==> config.mk <==
export PLATFORM = asap7
export DESIGN_NAME = ifetch_unit
export DESIGN_NICKNAME = d
export VERILOG_FILES = /design/src/rtl/ifetch_unit.sv
export SDC_FILE = /design/constraint.sdc
export NUM_CORES = 1
export LEC_CHECK = 0
export BUFFER_PORTS_ARGS = -buffer_cell BUFx2_ASAP7_75t_R
export CORE_MARGIN = 1
export CORE_UTILIZATION = 48
export CORNER = BC
export CTS_BUF_LIST = BUFx4_ASAP7_75t_R
export DETAILED_ROUTE_END_ITERATION = 16
export HOLD_SLACK_MARGIN = 6.0
export PLACE_DENSITY = 0.77
export RECOVER_POWER = 25
export SYNTH_ARGS = -nofsm -noshare
export SYNTH_HDL_FRONTEND = slang
export SYNTH_SLANG_ARGS = --single-unit
==> constraint.sdc <==
# times in ps, capacitances in fF
create_clock -name clk -period 155 [get_ports clk]
set_input_delay 23.25 -clock clk [delete_from_list [all_inputs] [get_ports clk]]
set_output_delay 23.25 -clock clk [all_outputs]
set_load 1 [all_outputs]
==> src/rtl/ifetch_unit.sv <==
// Fetch stage: architectural PC, instruction register and the instruction-memory request handshake.
// Latency: start -> imem_req next cycle; ack -> instr/ir_valid/fetch_done next cycle (2-edge minimum fetch).
// Backpressure: holds imem_req and imem_addr until ack, flush or a TIMEOUT-cycle abort; start is ignored while busy.
module ifetch_unit #(
    parameter logic [31:0] RESET_PC = 32'h0000_3000,
    parameter int          TIMEOUT  = 16,
    parameter int          CNT_W    = 5
) (
    input  logic        clk,
    input  logic        rst,
    input  logic        start,
    input  logic        flush,
    input  logic        pcwr,
    input  logic [29:0] npc,
    output logic [29:0] imem_addr,
    output logic        imem_req,
    input  logic        imem_ack,
    input  logic [31:0] imem_rdata,
    output logic [29:0] pc,
    output logic [31:0] instr,
    output logic        ir_valid,
    output logic        fetch_done,
    output logic        busy,
    output logic        fetch_err
);

    typedef enum logic {
        IDLE = 1'b0,
        REQ  = 1'b1
    } state_t;

    localparam logic [29:0]      RESET_WADDR = RESET_PC[31:2];
    localparam logic [CNT_W-1:0] CNT_LAST    = CNT_W'(TIMEOUT - 1);

    state_t           state;
    logic [CNT_W-1:0] cnt;

    // PC register: npc commits whenever pcwr is high, regardless of fetch state.
    always_ff @(posedge clk) begin
        if (rst) begin
            pc <= RESET_WADDR;
        end else if (pcwr) begin
            pc <= npc;
        end
    end

    // Fetch FSM with registered outputs; imem_req and busy mirror the REQ state.
    always_ff @(posedge clk) begin
        if (rst) begin
            state      <= IDLE;
            cnt        <= '0;
            imem_addr  <= RESET_WADDR;
            imem_req   <= 1'b0;
            busy       <= 1'b0;
            instr      <= '0;
            ir_valid   <= 1'b0;
            fetch_done <= 1'b0;
            fetch_err  <= 1'b0;
        end else begin
            fetch_done <= 1'b0;
            case (state)
                IDLE: begin
                    if (flush) begin
                        // flush outranks start; only the IR is invalidated
                        ir_valid <= 1'b0;
                    end else if (start) begin
                        // latch the pre-pcwr pc so a same-cycle commit does not redirect this fetch
                        imem_addr <= pc;
                        ir_valid  <= 1'b0;
                        cnt       <= '0;
                        state     <= REQ;
                        imem_req  <= 1'b1;
                        busy      <= 1'b1;
                    end
                end
                REQ: begin
                    if (flush) begin
                        // abort: returned data, if any, is dropped and instr keeps its old word
                        ir_valid <= 1'b0;
                        state    <= IDLE;
                        imem_req <= 1'b0;
                        busy     <= 1'b0;
                    end else if (imem_ack) begin
                        instr      <= imem_rdata;
                        ir_valid   <= 1'b1;
                        fetch_done <= 1'b1;
                        state      <= IDLE;
                        imem_req   <= 1'b0;
                        busy       <= 1'b0;
                    end else if (cnt == CNT_LAST) begin
                        // TIMEOUT request cycles without an ack: give up and flag it until reset
                        fetch_err <= 1'b1;
                        state     <= IDLE;
                        imem_req  <= 1'b0;
                        busy      <= 1'b0;
                    end else begin
                        cnt <= cnt + 1'b1;
                    end
                end
                default: begin
                    state    <= IDLE;
                    imem_req <= 1'b0;
                    busy     <= 1'b0;
                end
            endcase
        end
    end

endmodule
==> impl_metrics.yaml, run 1 <==
run_status:
  status: "completed"
grt:
  grt_pass1_vias: 5030
  grt_remaining_overflow: 0
  grt_max_degree: 51
  grt_usage_pct: 9.54
  grt_pass1_wl_um: 2240
drt:
  detail-route-antenna-nets: 0
  wl_per_cell_um: 1.63
  avgViaCountPerCell: 5.99
  wirelength_um: 1400
  vias: 5135
  dr.pass1.iters: 3
  drc_errors: 0
  first_iter_violations: 100
power:
  ir_drop_mv: 15.9
  seq_power_share_pct: 55.5
  p_per_area_mw_per_mm2: 22500
  p_sw_share_pct: 26.0
  switchingPower_uw: 507
  power.internal_mw: 1.44
  pwr-share-comb_pct: 18.6
  p_clk_share_pct: 25.9
  power.leakage_nw: 54.8
synth:
  ys_types: 30
  avgSynthCellArea_sq_um: 0.130
  synth_compound_area_share_pct: 19.7
  synth_comb_area_leader: "compound AO/OA/AOI/OAI gates"
  yosysTopAreaCell: "DFFHQNx1"
  ys_seq_elements: 102
  synth_warnings: 1
  synthTopCellsByArea: "DFFHQNx1, OA211x2, NAND2x1"
  netlist_area_sq_um: 61.7
  synth_seq_area_share_pct: 48.2
  syn-instance-count: 476
  yosys.area.top_type_share_pct: 48.2
  synth-simple-area-share_pct: 18.7
  synth_xor_area_share_pct: 0
  syn-num-nets: 544
  yosys.area_share.adder_pct: 0
clock_network:
  cts.path.max_buffers: 2
  path_clk_slew_ps: 21
  cts_root_buf: "BUFx4"
  cts_sinks: 102
  cts_tree: "done"
  clk_latency_ps: 49
  htreeDepth: 3
  numCtsBuffers: 9
timing:
  fmax_mhz: 6510
  finalHoldViolCount: 0
  holdWs_ps: 10.4
  tightest_slew_ps: 67.4
  setup_violations: 0
  final.min_clock_period_ps: 154
  drv_slew: 0
  slew_headroom_pct: 78.9
  worst_clock_skew_ps: 3.15
  rsz0062_at_grt: "true"
  finalCritPeriodShare_pct: 99.1
cells_and_area:
  mostFrequentLayoutCell: "BUFx2"
  area_delta_synth_final_pct: 40.4
  diodes: 0
  drive_gt1_share_pct: 57.2
  layout.cells.non_filler: 857
  layout_common_cells: "BUFx2, INVx1, DFFHQNx1"
  fin_nets: 838
placed_design:
  placed_cells: 712
  gp_congestion: 0.525
  dp.final_hpwl_um: 970
  port_buffers: 164
critical_path:
  crit_chain: "OR3x2, BUFx6f, NAND2x1, OA211x2"
  crit_arrival_ps: 195
  crit_path_end_kind: "flop"
  crit_type: "flop to flop"
  crit_path_max_incr_delay_ps: 52
  cp_max_fo: 17
  critPathLaunchType: "flop"
  cp.required_ps: 196
  r2r_slack_ps: 1
  critPathSlowestCell: "DFFHQNx2"
die:
  core_sq_um: 125
  core.rowCount: 41
  initial_utilization_pct: 49.4
  die_area_sq_um: 178
  die_w_um: 13.3
  pin_count: 165
  die_h_um: 13.3
run:
  cap_violations: 0
min_path:
  hp-class: "input port to flop"
==> sequential cells by signal, indices dropped and copies added (netlist names) <==
name	count
cnt	5
instr	32
pc	30
imem_addr	30
fetch_err	1
fetch_done	1
ir_valid	1
busy	1
state	1
==> logic make-up after synthesis <==
| family | Yosys count |
|---|---|
| flip-flops | 102 |
| AO/OA/AOI/OAI | 106 |
| AND/OR/NAND/NOR | 126 |
| buffers and inverters | 142 |
==> final cells by class <==
type	instances	area, sq um
Fill cell	647	38.3
Sequential cell	102	29.8
Timing Repair Buffer	319	24.3
Multi-Input combinational cell	232	24.1
Inverter	106	4.65
Tap cell	82	2.39
Clock buffer	11	1.12
Clock inverter	5	0.321
==> repair_timing <==
action	4_1_cts	5_1_grt
pin swaps	0	3
hold buffers	126	0
hold endpoints to repair	67	0
setup buffers	1	2
gates cloned	0	0
resized for setup	2	0
endpoints found under the setup margin	24	30
==> worst paths after layout <==
path | to | from | depth (start not counted)
setup / recovery | instr[4] | state | 4
hold / removal | ir_valid | flush | 4
setup reg to reg | instr[4] | state | 4
hold reg to reg | fetch_err | fetch_err | 1
==> through the flow <==
step                TNS (ps)  setup slack [ps]  utilization [%]  cell area (sq um)  power (mW)
floorplan               -181             -7.19                -               62.1        1.30
global placement       -27.5             -4.71             60.6               75.7        1.41
detailed placement      -111             -7.33             60.6               75.7        1.41
CTS                        0              2.10             69.2               86.5        1.96
global route           -39.6             -3.91             69.4               86.7        2.00
finish                     0              1.34             69.4               86.7        1.95
==> metal layers <==
| metal | vias to the layer above | GRT usage [%] | routed length (um) |
|---|---|---|---|
| M1 | 2105 | - | - |
| M2 | 2601 | 18.4 | 479 |
| M3 | 311 | 20.2 | 710 |
| M4 | 118 | 3.11 | 108 |
| M5 | 0 | 4.85 | 97 |
| M6 | 0 | 0 | 0 |
| M7 | - | 0 | 0 |
==> critical path: cells and delay by family, from the launching register on <==
kind,cells,cell delay [ps]
and+or+nand+nor,2,45
buffers and inverters,1,24
AOI/OAI and AO/OA,1,20
DFF,1,52
==> synth_stat cells <==
library cell and number:
OR4x1 2, BUFx4f 1, OAI21x1 1, OR2x2 2, AND3x1 2, AND4x1 2, AO21x1 7, NOR3x1 2
DFFHQNx1 102, OR3x2 1, BUFx6f 7, BUFx3 5, OA211x2 88, AND2x2 2, OR5x1 2, AND5x1 1
OR3x1 5, BUFx12f 2, BUFx2 21, INVx2 1, AOI21x1 5, INVx1 105, OA21x2 3, NAND3x1 2
AO221x1 1, NAND2x2 1, OR4x2 1, AO22x1 1, NOR2x1 5, NAND2x1 96
==> power groups by stage <==
stage	clock network, mW	logic, mW	registers (mW)
finish	0.504	0.362	1.08
CTS	0.514	0.361	1.08
global placement	0	0.287	1.12
detailed placement	0	0.290	1.12
floorplan	0	0.186	1.12
global route	0.535	0.378	1.08
Note: power is estimated with default switching activity, not from simulation.
==> run 2, diff against run 1 <==
Settings changed: SETUP_SLACK_MARGIN from default to 30.0.
==> run 2 against run 1 <==
- the run now ends with negative setup slack unresolved
- worst hold slack got worse by 1.7 ps
- clock power increased by 0.8%
- fmax decreased by 4.3%
- total power increased by 7.5%
- flip-flop and latch count unchanged
- die area unchanged
- sequential power about the same
==> impl_metrics.yaml, run 2 (synthesis gave the netlist of run 1 again) <==
run_status:
  status: "finished, violations left"
  violations: "negative setup slack"
critical_path:
  crit_path_max_incr_delay_ps: 52
  crit_arrival_ps: 204
  critPathSlowestCell: "DFFHQNx2"
  path_delay_family: "flip-flops"
  crit_chain: "OR3x2, BUFx12f, NAND2x1, OA211x2"
  critPathLaunchType: "flop"
  timing.rr.start: "state"
  path_buf_inv: 1
  crit_type: "flop to flop"
  cp.required_ps: 199
  cp_max_fo: 25
  worstSetupStartpoint: "state"
  crit_path_end_kind: "flop"
cells_and_area:
  mostFrequentLayoutCell: "BUFx2"
  largest_reg_flops: 32
  seq_area_sq_um: 29.8
  drive_gt1_share_pct: 65.9
  layout_common_cells: "BUFx2, BUFx3, INVx1"
  multi_input_area_sq_um: 25.3
  final_area_sq_um: 101
  layout.cells.non_filler: 990
  nFillCells: 497
  diodes: 0
  top_register: "instr"
  area_delta_synth_final_pct: 64.0
  reg_top3: "instr x32, imem_addr x30, pc x30"
  fin_util_pct: 81.1
  fin_nets: 971
die:
  die_area_sq_um: 178
  die_w_um: 13.3
  die_h_um: 13.3
  core.rowCount: 41
  initial_utilization_pct: 49.4
  core_sq_um: 125
  pin_count: 165
timing:
  finalCritPeriodShare_pct: 104
  fmax_mhz: 6230
  final.min_clock_period_ps: 161
  worst_clock_skew_ps: 3.21
  tightest_slew_ps: 69.6
  holdWs_ps: 8.72
  setup_violations: 34
  finalHoldViolCount: 0
  rsz0062_at_grt: "true"
  slew_headroom_pct: 78.2
  setup_slack_ps: -5.58
  drv_slew: 0
drt:
  vias: 6005
  dr.pass1.iters: 6
  wl_m4_um: 138
  avgViaCountPerCell: 6.07
  first_iter_violations: 75
  wl_m2_um: 559
  detail-route-antenna-nets: 0
  wirelength_um: 1780
  m3_length_um: 974
  wl_per_cell_um: 1.80
  drc_errors: 0
run:
  cap_violations: 0
placed_design:
  dp.final_hpwl_um: 968
  gp_congestion: 0.539
  port_buffers: 164
  post_dp_cell_area_sq_um: 76.0
  placed_cells: 716
clock_network:
  path_clk_slew_ps: 21
  cts.path.max_buffers: 2
  cts_tree: "done"
  clk_latency_ps: 50
  cts_sinks: 102
  htreeDepth: 3
  cts_root_buf: "BUFx4"
  numCtsBuffers: 9
power:
  ir_drop_mv: 17.3
  total_power_mw: 2.09
  power.leakage_nw: 74.2
  p_per_area_mw_per_mm2: 20700
min_path:
  hp-class: "input port to flop"
  worstHoldStart: "rst"
grt:
  m2_usage_pct: 22.4
  grt_usage_pct: 11.7
  grt_max_degree: 48
  grt_use_m3_pct: 26.5
  grt_pass1_wl_um: 2730
  use_m4_pct: 3.18
  grt_pass1_vias: 5913
  busiest_layer: "M3"
  grt_remaining_overflow: 0
-- run 2: changes by cell type in the layout (fill, tap and decap cells not counted) --
cell     previous run  this run
BUFx3              18       210
BUFx2             290       226
NAND2x1            90        71
NAND2x2             7        26
BUFx12f             0         5
INVx4               0         2
AND3x1              2         1
AND3x4              0         1
BUFx4              11        10
BUFx6f             11        10
INVx1             105       104
INVx2               4         5
OR3x1               4         3
OR3x2               2         3
-- run 2: area by class of cell --
cell class | instances | area share (%)
flip-flops and latches | 102 | 29.4
repair buffers | 452 | 37.2
multi-input cells | 232 | 25.0
inverters | 106 | 4.61
clock inverters | 7 | 0.489
clock buffers | 9 | 0.907
well taps | 82 | 2.36
-- run 2: worst register-to-register path, stage by stage (launching register included) --
cell      delay, ps
DFFHQNx2         52
OR3x2            41
BUFx12f          25
NAND2x1          17
OA211x2          20
-- run 2: layer usage --
metal / up-vias / part of all wire (%)
M7: - / 0
M6: 0 / 0
M5: 0 / 5.9
M4: 131 / 7.8
M3: 404 / 55
M2: 3099 / 31
M1: 2371 / -
-- run 2: worst paths after layout --
kind / depth (start not counted) / slack, ps / endpoint
max: 4 / -6 / instr[24]
max reg2reg: 4 / -6 / instr[24]
min: 4 / 9 / cnt[2]
min reg2reg: 2 / 47 / fetch_err
-- run 2: repair_timing --
action	4_1_cts	5_1_grt
resized for setup	127	12
gates cloned	5	1
pin swaps	16	21
setup endpoints to repair	169	169
hold endpoints to repair	68	1
setup buffers	94	31
hold buffers	126	1
-- run 2: power breakdown --
| part | internal [mW] | leakage (nW) | switching (mW) | total, mW |
|---|---|---|---|---|
| sequential | 1.04 | 16.5 | 0.0263 | 1.07 |
| combinational | 0.314 | 56.7 | 0.201 | 0.515 |
| clock | 0.161 | 1.01 | 0.346 | 0.508 |
| total | 1.52 | 74.2 | 0.574 | 2.09 |
-- run 2: through the flow --
stage	setup slack [ps]	TNS, ps
global placement	-8.17	-76.5
global route	-9.91	-262
detailed placement	-11.3	-171
finish	-5.58	-83.0
floorplan	-7.19	-181
CTS	-1.94	-3.70
